### config.mk
export PLATFORM = asap7
export DESIGN_NAME = lap_stopwatch
export DESIGN_NICKNAME = d
export VERILOG_FILES = /design/src/rtl/lap_stopwatch_pkg.sv /design/src/rtl/lap_ring_buffer.sv /design/src/rtl/lap_stopwatch.sv
export SDC_FILE = /design/constraint.sdc
export NUM_CORES = 1
export LEC_CHECK = 0
export ABC_AREA = 1
export BUFFER_PORTS_ARGS = -buffer_cell BUFx2_ASAP7_75t_R
export CAP_MARGIN = 20
export CORE_MARGIN = 2.5
export CORE_UTILIZATION = 52
export CORNER = WC
export DETAILED_ROUTE_END_ITERATION = 10
export GPL_TIMING_DRIVEN = 0
export PLACE_DENSITY = 0.76
export SLEW_MARGIN = 10
export SYNTH_ARGS = -nofsm -noshare
export SYNTH_HDL_FRONTEND = slang
export SYNTH_HIERARCHICAL = 1
export SYNTH_MINIMUM_KEEP_SIZE = 0
export SYNTH_SLANG_ARGS = --single-unit
### constraint.sdc
# times in ps, capacitances in fF
create_clock -name clock -period 930 [get_ports clock]
set_input_delay 46.5 -clock clock [delete_from_list [all_inputs] [get_ports clock]]
set_output_delay 46.5 -clock clock [all_outputs]
set_load 5 [all_outputs]
### src/rtl/lap_stopwatch_pkg.sv
// Shared constants, run-state encoding and width helpers for the lap stopwatch.
package lap_stopwatch_pkg;

    localparam logic VIEW_SSCC = 1'b0;
    localparam logic VIEW_MMSS = 1'b1;

    typedef enum logic [1:0] {
        ST_PAUSED   = 2'd0,
        ST_RUNNING  = 2'd1,
        ST_OVERFLOW = 2'd2
    } run_state_t;

    function automatic int rec_w(input int field_w);
        return 3 * field_w;
    endfunction

    function automatic int ptr_w(input int depth);
        return (depth > 1) ? $clog2(depth) : 1;
    endfunction

    function automatic int cnt_w(input int depth);
        return ptr_w(depth) + 1;
    endfunction

endpackage

### src/rtl/lap_ring_buffer.sv
// Circular lap store: wrapping write pointer that overwrites the oldest entry,
// saturating valid count, combinational read addressed by age (0 = newest).
module lap_ring_buffer
    import lap_stopwatch_pkg::*;
#(
    parameter int DEPTH = 8,
    parameter int WIDTH = 21
) (
    input  logic                       clock,
    input  logic                       reset,
    input  logic                       clear,
    input  logic                       wr_en,
    input  logic [WIDTH-1:0]           wr_data,
    input  logic [ptr_w(DEPTH)-1:0]    rd_age,
    output logic [WIDTH-1:0]           rd_data,
    output logic [cnt_w(DEPTH)-1:0]    count
);

    localparam int PW = ptr_w(DEPTH);
    localparam int CW = cnt_w(DEPTH);

    logic [WIDTH-1:0] mem [DEPTH];
    logic [PW-1:0]    wp;

    always_ff @(posedge clock or posedge reset) begin
        if (reset) begin
            wp    <= '0;
            count <= '0;
        end else if (clear) begin
            wp    <= '0;
            count <= '0;
        end else if (wr_en) begin
            wp <= wp + PW'(1);
            if (count != CW'(DEPTH)) begin
                count <= count + CW'(1);
            end
        end
    end

    // Storage is never read before being written, so it carries no reset.
    always_ff @(posedge clock) begin
        if (wr_en) begin
            mem[wp] <= wr_data;
        end
    end

    // DEPTH is a power of two, so pointer arithmetic wraps naturally.
    assign rd_data = mem[wp - PW'(1) - rd_age];

endmodule

### src/rtl/lap_stopwatch.sv
// MM:SS:CC stopwatch with lap capture, lap recall and registered two-field display.
//   state       | meaning
//   ST_PAUSED   | time held, clear accepted, run starts counting
//   ST_RUNNING  | prescaler and time cascade advance, laps accepted
//   ST_OVERFLOW | time saturated at max; only clear leaves
module lap_stopwatch
    import lap_stopwatch_pkg::*;
#(
    parameter int TICK_DIV  = 5000,
    parameter int CS_LIMIT  = 100,
    parameter int SEC_LIMIT = 60,
    parameter int MIN_LIMIT = 60,
    parameter int FIELD_W   = 7,
    parameter int LAP_DEPTH = 8
) (
    input  logic                            clock,
    input  logic                            reset,
    input  logic                            btn_run,
    input  logic                            btn_lap,
    input  logic                            btn_view,
    input  logic                            btn_recall,
    input  logic                            btn_clear,
    output logic [FIELD_W-1:0]              disp_hi,
    output logic [FIELD_W-1:0]              disp_lo,
    output logic                            disp_dot,
    output logic                            running,
    output logic                            overflow,
    output logic                            recall_active,
    output logic [ptr_w(LAP_DEPTH)-1:0]     recall_idx,
    output logic [cnt_w(LAP_DEPTH)-1:0]     lap_count
);

    localparam int RW = rec_w(FIELD_W);
    localparam int CW = cnt_w(LAP_DEPTH);
    localparam int TW = (TICK_DIV > 1) ? $clog2(TICK_DIV) : 1;
    localparam logic [TW-1:0]      TICK_TC = TW'(TICK_DIV - 1);
    localparam logic [FIELD_W-1:0] CS_TC   = FIELD_W'(CS_LIMIT - 1);
    localparam logic [FIELD_W-1:0] SEC_TC  = FIELD_W'(SEC_LIMIT - 1);
    localparam logic [FIELD_W-1:0] MIN_TC  = FIELD_W'(MIN_LIMIT - 1);

    run_state_t state_q, state_d;

    logic [TW-1:0]      presc_q;
    logic [FIELD_W-1:0] cs_q, sec_q, min_q;
    logic               view_q, auto_sw_q;
    logic               clear_ok, tick, at_max, lap_wr;
    logic [RW-1:0]      lap_rec, src_rec;
    logic [FIELD_W-1:0] src_min, src_sec, src_cs;

    assign clear_ok = btn_clear && (state_q != ST_RUNNING);
    assign tick     = (state_q == ST_RUNNING) && (presc_q == TICK_TC);
    assign at_max   = (min_q == MIN_TC) && (sec_q == SEC_TC) && (cs_q == CS_TC);
    assign lap_wr   = btn_lap && (state_q == ST_RUNNING);

    always_ff @(posedge clock or posedge reset) begin
        if (reset) begin
            state_q <= ST_PAUSED;
        end else begin
            state_q <= state_d;
        end
    end

    always_comb begin
        state_d = state_q;
        case (state_q)
            ST_PAUSED: begin
                if (!clear_ok && btn_run) begin
                    state_d = ST_RUNNING;
                end
            end
            ST_RUNNING: begin
                if (tick && at_max) begin
                    state_d = ST_OVERFLOW;
                end else if (btn_run) begin
                    state_d = ST_PAUSED;
                end
            end
            ST_OVERFLOW: begin
                if (clear_ok) begin
                    state_d = ST_PAUSED;
                end
            end
            default: state_d = ST_PAUSED;
        endcase
    end

    always_comb begin
        running  = (state_q == ST_RUNNING);
        overflow = (state_q == ST_OVERFLOW);
    end

    // A tick at the maximum leaves the time untouched; the FSM saturates instead.
    always_ff @(posedge clock or posedge reset) begin
        if (reset) begin
            presc_q <= '0;
            cs_q    <= '0;
            sec_q   <= '0;
            min_q   <= '0;
        end else if (clear_ok) begin
            presc_q <= '0;
            cs_q    <= '0;
            sec_q   <= '0;
            min_q   <= '0;
        end else if (state_q == ST_RUNNING) begin
            if (presc_q == TICK_TC) begin
                presc_q <= '0;
                if (!at_max) begin
                    if (cs_q == CS_TC) begin
                        cs_q <= '0;
                        if (sec_q == SEC_TC) begin
                            sec_q <= '0;
                            min_q <= min_q + FIELD_W'(1);
                        end else begin
                            sec_q <= sec_q + FIELD_W'(1);
                        end
                    end else begin
                        cs_q <= cs_q + FIELD_W'(1);
                    end
                end
            end else begin
                presc_q <= presc_q + TW'(1);
            end
        end
    end

    lap_ring_buffer #(
        .DEPTH (LAP_DEPTH),
        .WIDTH (RW)
    ) u_laps (
        .clock   (clock),
        .reset   (reset),
        .clear   (clear_ok),
        .wr_en   (lap_wr),
        .wr_data ({min_q, sec_q, cs_q}),
        .rd_age  (recall_idx),
        .rd_data (lap_rec),
        .count   (lap_count)
    );

    // Auto-switch to MM:SS fires once per clear/reset and overrides a same-cycle view press.
    always_ff @(posedge clock or posedge reset) begin
        if (reset) begin
            recall_active <= 1'b0;
            recall_idx    <= '0;
            view_q        <= VIEW_SSCC;
            auto_sw_q     <= 1'b0;
        end else if (clear_ok) begin
            recall_active <= 1'b0;
            recall_idx    <= '0;
            view_q        <= VIEW_SSCC;
            auto_sw_q     <= 1'b0;
        end else begin
            if (btn_recall && (lap_count != '0)) begin
                if (!recall_active) begin
                    recall_active <= 1'b1;
                    recall_idx    <= '0;
                end else if ({1'b0, recall_idx} == lap_count - CW'(1)) begin
                    recall_active <= 1'b0;
                    recall_idx    <= '0;
                end else begin
                    recall_idx <= recall_idx + 1'b1;
                end
            end
            if (!auto_sw_q && (min_q != '0)) begin
                auto_sw_q <= 1'b1;
                view_q    <= VIEW_MMSS;
            end else if (btn_view) begin
                view_q <= ~view_q;
            end
        end
    end

    assign src_rec = recall_active ? lap_rec : {min_q, sec_q, cs_q};
    assign src_min = src_rec[3*FIELD_W-1:2*FIELD_W];
    assign src_sec = src_rec[2*FIELD_W-1:FIELD_W];
    assign src_cs  = src_rec[FIELD_W-1:0];

    always_ff @(posedge clock or posedge reset) begin
        if (reset) begin
            disp_hi  <= '0;
            disp_lo  <= '0;
            disp_dot <= 1'b0;
        end else begin
            disp_hi  <= (view_q == VIEW_MMSS) ? src_min : src_sec;
            disp_lo  <= (view_q == VIEW_MMSS) ? src_sec : src_cs;
            disp_dot <= (src_min != '0);
        end
    end

endmodule

# Word level (Yosys, flattened, before mapping)
# Memories as Yosys holds them, arrays and structs flattened.
# Index checks and enable logic that the tools add are counted.
[word_totals]
regBits = 64
ram_bits = 168
in_bits = 7
output_inout_bits = 25
word_cells = 116
n_memories = 1
[memory_table]
columns = ["name", "words", "word_bits", "read_ports", "rd_clocked_by_memory_dff", "write_ports", "line_no", "text"]
rows = [
  ["u_laps.mem", 8, 21, 1, 0, 1, "lap_ring_buffer.sv:22", "logic [WIDTH-1:0] mem [DEPTH];"],
]
[classes]
add_sub_neg = 10
n_eq_ne = 13
mux = 48
bitwise_logic = 1
n_reduce_logical = 29
[ops]
columns = ["op", "count"]
rows = [
  ["$mux 7", 19],
  ["$mux 13", 3],
  ["$add 7x1->7 const B", 3],
  ["$mux 21", 1],
  ["$mux 3", 6],
  ["$reduce_bool 2->1", 8],
  ["$eq 7x6->1 const B", 2],
  ["$reduce_bool 7->1", 2],
  ["$add 13x1->13 const B", 1],
  ["$eq 13x13->1 const B", 1],
  ["$mux 4", 3],
  ["$mux 1", 11],
  ["$logic_and 1x1->1", 9],
  ["$mux 2", 4],
  ["$eq 7x7->1 const B", 1],
  ["$add 3x1->3 const B", 2],
  ["$pmux 2 s3", 1],
  ["$reduce_and 3->1", 2],
  ["$reduce_and 5->1", 1],
  ["$add 4x1->4 const B", 1],
  ["$eq 3x4->1", 1],
  ["$ne 2x1->1 const B", 2],
  ["$ne 2x2->1 const B", 2],
  ["$ne 4x4->1 const B", 1],
  ["13 further kinds", 14],
]

# Depth between registers and ports, before layout
# Gate-level depths: netlist (run 1).
[depth]
ltp_word = 7
ltp_mapped = 15
ltp_nobuf = 13

# Hierarchy
# Netlist (run 1), hierarchy kept.
[by_module_without_submodules]
columns = ["mod", "n_inst", "cells_per_inst", "area_per_inst_um2", "seq_area_each_um2"]
rows = [
  ["lap_ring_buffer", 1, 1129, 137.329, 51.642],
  ["lap_stopwatch", 1, 447, 57.620, 21.608],
]

# Worst setup path before layout (run 1)
# No wires, ideal clock.
[synth_path]
kind = "reg2reg"
startpoint = "register recall_idx[0]"
endpoint = "register disp_dot"
setup_time_ps = 35.7
arrival_ps = 731.4
required_ps = 894.3
path_slack_ps = 163.0
stages_incl_launch_ff = 16
path_buffers = 3
synth_period_minus_slack_ps = 767.0
path_cell_list = "DFFASRHQNx1 > INVx1 > NOR2x2 > BUFx2 > INVx1 > FAx1 > BUFx2 > INVx1 > BUFx2 > AOI21x1 > OAI21x1 > NAND2x2 > NOR2x1 > AO21x1 > AND3x1 > NAND2x1"
[synth_via]
elab_chain_len = 4
[synth_rtl]
columns = ["item", "line_no", "text"]
rows = [
  ["start: declaration", "lap_stopwatch.sv:29", "output logic [ptr_w(LAP_DEPTH)-1:0] recall_idx,"],
  ["start signal: assignment", "lap_stopwatch.sv:161", "recall_idx <= recall_idx + 1'b1;"],
  ["$sub 3x3->3", "lap_ring_buffer.sv:48", "assign rd_data = mem[wp - PW'(1) - rd_age];"],
  ["$mem_v2 8x21", "--", ""],
  ["via lap_rec[17]", "lap_stopwatch.sv:47", "logic [RW-1:0] lap_rec, src_rec;"],
  ["$mux 21", "lap_stopwatch.sv:173", "assign src_rec = recall_active ? lap_rec : {min_q, sec_q, cs_q};"],
  ["$reduce_bool 7->1", "lap_stopwatch.sv:186", "disp_dot <= (src_min != '0);"],
  ["end signal: assignment", "lap_stopwatch.sv:186", ""],
  ["end: declaration", "lap_stopwatch.sv:25", "output logic disp_dot,"],
]
# The timed path passes the listed nets, and every way through them passes these cells.
# A chain may end at the register's enable or synchronous reset.

# Final worst setup path (run 1)
# Same ends and word-level chain as after synthesis.

==> results of run 1 <==
==> registers in the layout, indices dropped and copies added (netlist names) <==
signal,cells
u_laps/mem,168
auto_sw_q,1
presc_q,13
disp_dot,1
u_laps/wp,3
view_q,1
recall_idx,3
recall_active,1
cs_q,7
min_q,7
state_q,2
disp_hi,7
sec_q,7
disp_lo,7
u_laps/count,4
==> cells by family (layout without fill, tap and decap cells) <==
logic type                 count (synthesis)  count (layout)  share of synthesized area (%)
AOI/OAI and AO/OA                        494             494                          26.38
xor gates and xnor gates                  15              15                          1.234
adders and majority gates                  1               1                         0.1047
buffers and inverters                    343             446                          10.84
DFF                                      232             232                          37.57
other                                      2              64                        0.04487
and+or+nand+nor                          489             489                          23.82
==> final cells by class <==
cell class	instances	share of cell area (%)
clock buffers	49	3.397
plain buffers	95	4.689
clock inverters	3	0.08886
inverters	248	5.236
flip-flops and latches	232	34.34
repair buffers	51	1.921
tie cells	64	1.312
well taps	140	1.914
multi-input cells	999	47.10
==> cells in the mapped netlist (13+ instances only) <==
| cell type | number | share of area [%] |
|---|---|---|
| NOR2x1 | 212 | 9.5 |
| BUFx3 | 27 | 1.2 |
| BUFx6f | 14 | 1.0 |
| AND3x1 | 25 | 1.1 |
| AND2x2 | 17 | 0.76 |
| DFFASRHQNx1 | 64 | 12 |
| NAND2x2 | 26 | 1.9 |
| INVx1 | 236 | 5.3 |
| NAND3x1 | 19 | 1.6 |
| XOR2x2 | 13 | 1.1 |
| AOI21x1 | 96 | 5.7 |
| BUFx2 | 38 | 1.4 |
| OAI21x1 | 157 | 9.4 |
| OA21x2 | 37 | 1.9 |
| AO21x1 | 198 | 8.9 |
| NAND2x1 | 165 | 7.4 |
| DFFHQNx1 | 168 | 25 |
==> through the flow <==
step / instances / area [um^2] / worst slack, ps
final: 1881 / 213.3 / 87.73
after floorplan: 1638 / 197.7 / 163.0
after global placement: 1809 / 204.0 / 115.2
after global routing: 1881 / 213.3 / 50.11
after detailed placement: 1811 / 204.6 / 107.8
after CTS: 1881 / 213.3 / 94.67
==> worst paths after layout <==
path                                      startpoint                           to  slack (ps)  cells after the start
setup / recovery           recall_idx[0]$_DFFE_PP0P_           disp_dot$_DFF_PP0_          88                     15
hold / removal                            btn_recall    recall_active$_DFFE_PP0P_          18                      6
setup reg to reg           recall_idx[0]$_DFFE_PP0P_           disp_dot$_DFF_PP0_          88                     15
hold reg to reg              presc_q[12]$_DFFE_PP0P_      presc_q[12]$_DFFE_PP0P_          85                      1
max in group asynchronous                      reset          cs_q[5]$_DFFE_PP0P_         812                      8
min in group asynchronous                      reset  u_laps/count[2]$_DFFE_PP0P_          28                      6
==> per-layer routing <==
metal | vias to the layer above | GRT usage, % | part of all wire, %
M1 | 5194 | - | -
M2 | 7060 | 18.47 | 40
M3 | 586 | 16.19 | 49
M4 | 77 | 1.469 | 8.1
M5 | 0 | 1.242 | 2.3
M6 | 0 | 0 | 0
M7 | - | 0 | 0
==> placed cells by master, fill, tap and decap left out, types with 3 or more instances in the layout <==
master	n
AND2x2	17
AND3x1	25
AND4x1	4
AO21x1	198
AOI21x1	96
BUFx12f	9
BUFx2	95
BUFx3	27
BUFx4	7
BUFx4f	10
BUFx6f	14
BUFx8	30
DFFASRHQNx1	64
DFFHQNx1	168
INVx1	236
INVx2	9
INVx3	3
NAND2x1	165
NAND2x2	26
NAND3x1	19
NOR2x1	212
NOR2x2	7
NOR3x1	3
OA21x2	37
OAI21x1	157
OAI22x1	3
OR2x2	3
OR3x1	4
OR4x1	3
TIEHIx1	64
XOR2x2	13
==> report_power, final <==
part | switching [mW] | internal (mW)
Sequential | 0.0362 | 0.300
Clock | 0.0829 | 0.113
Combinational | 0.256 | 0.181
Total | 0.375 | 0.594
==> tightest hold or removal path, delay by kind of cell <==
kind | cells | cell delay (ps)
AND/OR/NAND/NOR | 1 | 16
buffers and inverters | 3 | 77
AO/OA/AOI/OAI | 2 | 48
==> what timing repair did <==
item,CTS,global route
gates resized for setup,0,0
endpoints found under the hold margin,59,0
hold buffers,18,0
==> metrics, run 1 <==
CP max stage delay 125 ps; YS warnings 33; Final period util 90.57%; final total power 971.2 uW; #FFs+latches synth 232; fmax 1.187 GHz; io pins 32; Leakage 2423 nW; drt total wl 3840 um; FP Rows 70; DRT Pass-1 Iters 4; die width 24.36 um; worst clock skew 12.15 ps; critical-path cell list INVx1 > NOR2x2 > BUFx2 > INVx1 > FAx1 > BUFx2 > INVx1 > BUFx2 > AOI21x1 > OAI21x1 > NAND2x2 > NOR2x1 > AO21x1 > AND3x1 > NAND2x1; H-tree Lvls 1; fin nets 1728; Routed Antenna Nets 0; M3 WL 1888 um; die area 593.5 um^2; Avg Vias per Cell 6.867; DIE HEIGHT 24.36 um; CP max stage cell DFFASRHQNx1; FILL cells 1881; share of layout cells above drive strength 1 18.15%; Congestion Overflow GR 0; CTS root buffer BUFx4; CTS tree done; Final Wtd Congestion 0.6046; WP data arrival 951 ps; TritonCTS buffer count 29; vias 12917; Crit path buffers/inverters 6; routed wl M4 312 um; status finished clean; critical path fanouts, max 10; clock tree buffer depth 3; buffers added on ports 31; slew margin rel. 40.98%; antenna cell count 0; Worst-Skew Late Latency 147 ps; GRT Overall Usage 7.747%; Peak supply drop 1.313 mV; area grow syn2layout 9.416%; Worst Tran Pin Value 188.9 ps; fin. max-slew vios 0; hold slack 17.93 ps; Std-Cell Core Area 364.4 um^2; WL per Instance 2.041 um; Post-synth top flop DFFHQNx1; M2 WL 1551 um; area used by multi-input combinational logic 100.5 um^2; critical path class flop to flop; vias in the first global route 11844; maximum number of pins on one net before global-route repair 24; cells after synthesis 1576; min cycle time layout 842.3 ps; Mean Syn Cell Area 0.1237 um^2; WP data required 1039 ps; initial core utilization 53.51%; Seq/Total Area, Yosys 37.57%; Initial DRC Count 235; Register Area 73.25 um^2; DP HPWL 2970 um; number of setup buffers added after CTS 0; startpoint types flop; maxcap violations 0; Final Core Density 58.54%; RSZ-0062 raised after global routing no; setup TNS 0 ps; DRC viols 0; hold crit path type input port to flop; Synth async-reset ratio 27.59%; Setup-failing EPs final 0; Synth Cell Area 194.9 um^2; first-pass GRT wire length 6078 um; power per cell area 4553 nW/um^2; Crit path max-delay family buffers and inverters; endpoint class of the critical path flop; Final Hold Violating Endpoints 0; Cell variety after synth 37; clock slew at reported path FFs 24 ps; CTS sink count 232
No activity file was read; power rests on OpenSTA's default activity.
==> run 2, diff against run 1 <==
Settings changed: MAX_ROUTING_LAYER set to M5.
==> metrics, run 2 (same netlist as run 1, synthesis figures left out) <==
status finished clean; critical-path cell list INVx1 > NOR2x2 > BUFx2 > INVx1 > FAx1 > BUFx2 > INVx1 > BUFx2 > AOI21x1 > OAI21x1 > NAND2x2 > NOR2x1 > AO21x1 > AND3x1 > NAND2x1; M3 Resource Use GR 16.23%; antenna cell count 0; setup TNS 0 ps; CP max stage cell DFFASRHQNx1; Peak supply drop 1.314 mV; worst clock skew 12.15 ps; WL per Instance 2.040 um; area grow syn2layout 9.416%; crit path from recall_idx[0]$_DFFE_PP0P_; Initial DRC Count 230; Final Core Density 58.54%; initial core utilization 53.51%; DRC viols 0; reg2reg start recall_idx[0]$_DFFE_PP0P_; Crit path buffers/inverters 6; Largest Register u_laps/mem; GR Util M4 1.410%; gr busiest metal M2; Std-Cell Core Area 364.4 um^2; slew margin rel. 40.75%; CP max stage delay 125 ps; fin nets 1728; Final period util 90.71%; DRT Pass-1 Iters 4; Worst-Skew Late Latency 147 ps; number of setup buffers added after CTS 0; cts repair resizes 0; Setup-failing EPs final 0; DIE HEIGHT 24.36 um; fin. max-slew vios 0; Routed Antenna Nets 0; Final Hold Violating Endpoints 0; drt total wl 3838 um; startpoint types flop; buffers added on ports 31; FILL cells 1881; GRT Overall Usage 10.09%; Crit path max-delay family buffers and inverters; commonest non-fill, non-tap cells in the layout 236 x INVx1, 212 x NOR2x1, 198 x AO21x1, 168 x DFFHQNx1, 165 x NAND2x1; vias 12823; io pins 32; CTS root buffer BUFx4; DP HPWL 2970 um; power per cell area 4553 nW/um^2; TritonCTS buffer count 29; hold crit path type input port to flop; critical path class flop to flop; Final Wtd Congestion 0.6666; WP data required 1039 ps; WP data arrival 952 ps; vias in the first global route 11821; RSZ-0062 raised after global routing no; maximum number of pins on one net before global-route repair 24; cts hold-fix bufs 18; fmax 1.185 GHz; Leakage 2423 nW; die width 24.36 um; maxcap violations 0; clock slew at reported path FFs 24 ps; Avg Vias per Cell 6.817; H-tree Lvls 1; max FFs per register 168; share of layout cells above drive strength 1 18.15%; critical path fanouts, max 10; hold_sp btn_recall; Worst Tran Pin Value 189.6 ps; Largest regs u_laps/mem: 168 flops, presc_q: 13 flops; commonest non-fill, non-tap cell in the layout INVx1; die area 593.5 um^2; clock tree buffer depth 3; FP Rows 70; CTS sink count 232; first-pass GRT wire length 6081 um; Congestion Overflow GR 0; endpoint class of the critical path flop; GRT M2 Usage 18.52%; CTS tree done; min cycle time layout 843.6 ps
run 2: cell counts in the layout (fill, tap and decap cells not counted):
No cell type changed its count.
run 2: cell type report:
class                   instances  area (um^2)  share of cell area [%]
plain buffers                  95        10.00                   4.689
well taps                     140        4.082                   1.914
clock inverters                 3       0.1895                 0.08886
clock buffers                  49        7.246                   3.397
tie cells                      64        2.799                   1.312
multi-input cells             999        100.5                   47.10
inverters                     248        11.17                   5.236
repair buffers                 51        4.097                   1.921
flip-flops and latches        232        73.25                   34.34
run 2: metrics by stage:
stage                     instance area (um^2)  hold WS, ps  setup slack (ps)  std cells  power (mW)
final                                    213.3        18.70             86.43       1881      0.9712
after detailed placement                 204.6        81.21             107.7       1811      0.7802
after global routing                     213.3        7.640             49.87       1881       1.007
after floorplan                          197.7        41.01             163.0       1638      0.7196
after CTS                                213.3        10.09             94.42       1881      0.9732
after global placement                   204.0        76.46             115.1       1809      0.7750
run 2: power by group:
part / internal, mW / switching, mW
Clock: 0.113 / 0.0829
Combinational: 0.181 / 0.256
Sequential: 0.300 / 0.0361
Total: 0.594 / 0.375
run 2: path summary, 6_finish.rpt:
| path | slack (ps) | end | cells after the start |
|---|---|---|---|
| worst max-delay path | 86 | disp_dot$_DFF_PP0_ | 15 |
| worst min-delay path | 19 | recall_active$_DFFE_PP0P_ | 6 |
| worst max register to register | 86 | disp_dot$_DFF_PP0_ | 15 |
| worst min register to register | 85 | presc_q[12]$_DFFE_PP0P_ | 1 |
| max in group asynchronous | 814 | cs_q[5]$_DFFE_PP0P_ | 8 |
| min in group asynchronous | 28 | u_laps/count[2]$_DFFE_PP0P_ | 6 |
run 2: worst register-to-register path: stages (launching register included):
cell	delay, ps
DFFASRHQNx1	125
INVx1	77
NOR2x2	41
BUFx2	68
INVx1	36
FAx1	63
BUFx2	62
INVx1	59
BUFx2	78
AOI21x1	34
OAI21x1	29
NAND2x2	24
NOR2x1	16
AO21x1	43
AND3x1	32
NAND2x1	20
run 2: per-layer routing:
| metal | wire length [um] | up-vias |
|---|---|---|
| M7 | 0 | - |
| M6 | 0 | 0 |
| M5 | 80 | 0 |
| M4 | 300 | 63 |
| M3 | 1895 | 569 |
| M2 | 1562 | 6997 |
| M1 | - | 5194 |
==> run 3, diff against run 2 <==
Settings changed: CORE_MARGIN 2.5 to not set, MAX_ROUTING_LAYER M5 to not set, REMOVE_ABC_BUFFERS set to 1.
==> metrics, run 3 (same netlist as run 1, synthesis figures left out) <==
commonest non-fill, non-tap cell in the layout INVx1; TritonCTS buffer count 30; first-pass GRT wire length 5820 um; buffers added on ports 31; die width 21.36 um; Routed Antenna Nets 0; die area 456.3 um^2; GRT Overall Usage 9.587%; power per cell area 4531 nW/um^2; post-route cell area 219.2 um^2; WP data required 1041 ps; maximum number of pins on one net before global-route repair 25; area used by multi-input combinational logic 100.5 um^2; maxcap violations 0; vias in the first global route 11885; Initial DRC Count 213; antenna cell count 0; RSZ-0062 raised after global routing no; CTS sink count 232; CTS tree done; endpoint class of the critical path flop; hold crit path type input port to flop; fmax 1.136 GHz; H-tree Lvls 1; Avg Vias per Cell 6.794; Register Area 73.25 um^2; Largest regs u_laps/mem: 168 flops, presc_q: 13 flops; fin. max-slew vios 0; DRT Pass-1 Iters 4; Post-DP Area 209.1 um^2; reg2reg start recall_idx[0]$_DFFE_PP0P_; hold depth 5; Final Hold Violating Endpoints 0; Reg-to-Reg End disp_lo[4]$_DFF_PP0_; initial core utilization 52.60%; clock tree buffer depth 3; startpoint types flop; worst reg2reg path depth 22; Worst-Skew Late Latency 148 ps; fin nets 1749; DP HPWL 2624 um; Final Core Density 59.15%; status finished clean; area grow syn2layout 12.44%; WL per Instance 1.892 um; FILL cells 1801; io pins 32; Worst Tran Pin Value 202.6 ps; Leakage 2638 nW; drt total wl 3608 um; commonest non-fill, non-tap cells in the layout 229 x INVx1, 212 x NOR2x1, 198 x AO21x1, 168 x DFFHQNx1, 165 x NAND2x1; critical path class flop to flop; Setup-failing EPs final 0; Setup WS pre-CTS -174.8 ps; Std-Cell Core Area 370.6 um^2; Hold EP presc_q[1]$_DFFE_PP0P_; worst clock skew 12.13 ps; Congestion Overflow GR 0; slew margin rel. 36.69%; DRC viols 0; WP data arrival 991 ps; max FFs per register 168; CTS root buffer BUFx4; hold_sp btn_clear; Largest Register u_laps/mem; vias 12956; Final period util 94.62%; r2r setup slk 50 ps; setup ws final 50.05 ps; min cycle time layout 880.0 ps; share of layout cells above drive strength 1 19.66%; critical path fanouts, max 19; DIE HEIGHT 21.36 um; Final Wtd Congestion 0.5626; FP Rows 71; Peak supply drop 1.404 mV; clock slew at reported path FFs 24 ps
==> run 3: worst max-delay path by stage <==
stage | startpoint | to | slack (ps) | cells past startpoint
2_1_floorplan | recall_idx[0]$_DFFE_PP0P_ | disp_dot$_DFF_PP0_ | -2216 | 12
3_3_place_gp | recall_idx[0]$_DFFE_PP0P_ | disp_hi[3]$_DFF_PP0_ | -3179 | 12
3_5_place_dp | recall_idx[0]$_DFFE_PP0P_ | disp_dot$_DFF_PP0_ | -175 | 24
5_1_grt | recall_idx[0]$_DFFE_PP0P_ | disp_dot$_DFF_PP0_ | 24 | 23
6_report | recall_idx[0]$_DFFE_PP0P_ | disp_lo[4]$_DFF_PP0_ | 50 | 22
4_1_cts | recall_idx[0]$_DFFE_PP0P_ | disp_dot$_DFF_PP0_ | 21 | 24
==> run 3: layer usage <==
metal | vias to the layer above | track usage [%] | routed length (um)
M3 | 619 | 19.90 | 1778
M6 | 0 | 0 | 0
M2 | 7041 | 23.80 | 1453
M1 | 5239 | - | -
M4 | 57 | 1.390 | 309
M7 | - | 0 | 0
M5 | 0 | 1.350 | 66
==> run 3: power by group <==
group	internal, mW	switching, mW	leakage, nW
combinational	0.206	0.256	1830
clock	0.111	0.0831	131
sequential	0.300	0.0354	678
==> run 3: worst max-delay path, stage by stage (launching register included) <==
cell and delay (ps):
DFFASRHQNx1 100, INVx2 26, NOR2x2 20, INVx2 16, FAx1 73, BUFx3 45, BUFx2 30, BUFx2 31
BUFx2 31, BUFx2 32, BUFx2 32, BUFx2 39, BUFx2 37, BUFx2 31, BUFx2 35, INVx5 14
BUFx6f 30, BUFx16f 35, AOI21x1 30, OAI21x1 24, NAND2x2 23, AO21x1 45, OA21x2 43
==> run 3: through the flow <==
step / TNS [ps] / power (mW) / std cells / hold slack (ps)
floorplan: -32912 / 0.7638 / 1543 / 41.01
global placement: -47280 / 0.8444 / 1716 / 79.00
detailed placement: -2188 / 0.7988 / 1821 / 67.91
CTS: 0 / 0.9943 / 1903 / 0.8415
global route: 0 / 1.028 / 1907 / 3.853
finish: 0 / 0.9932 / 1907 / 12.50
==> run 3: final cells by class <==
class	instances	share of cell area [%]
tie cells	64	1.277
well taps	142	1.889
clock buffers	54	3.326
clock inverters	2	0.08647
multi-input cells	999	45.83
flip-flops and latches	232	33.42
inverters	248	5.155
repair buffers	166	9.019
==> run 3: timing repair <==
action,CTS,global route
setup buffers,9,2
gates resized for setup,3,1
endpoints found under the hold margin,63,1
endpoints found under the setup margin,15,9
pin swaps,1,3
hold buffers,17,1
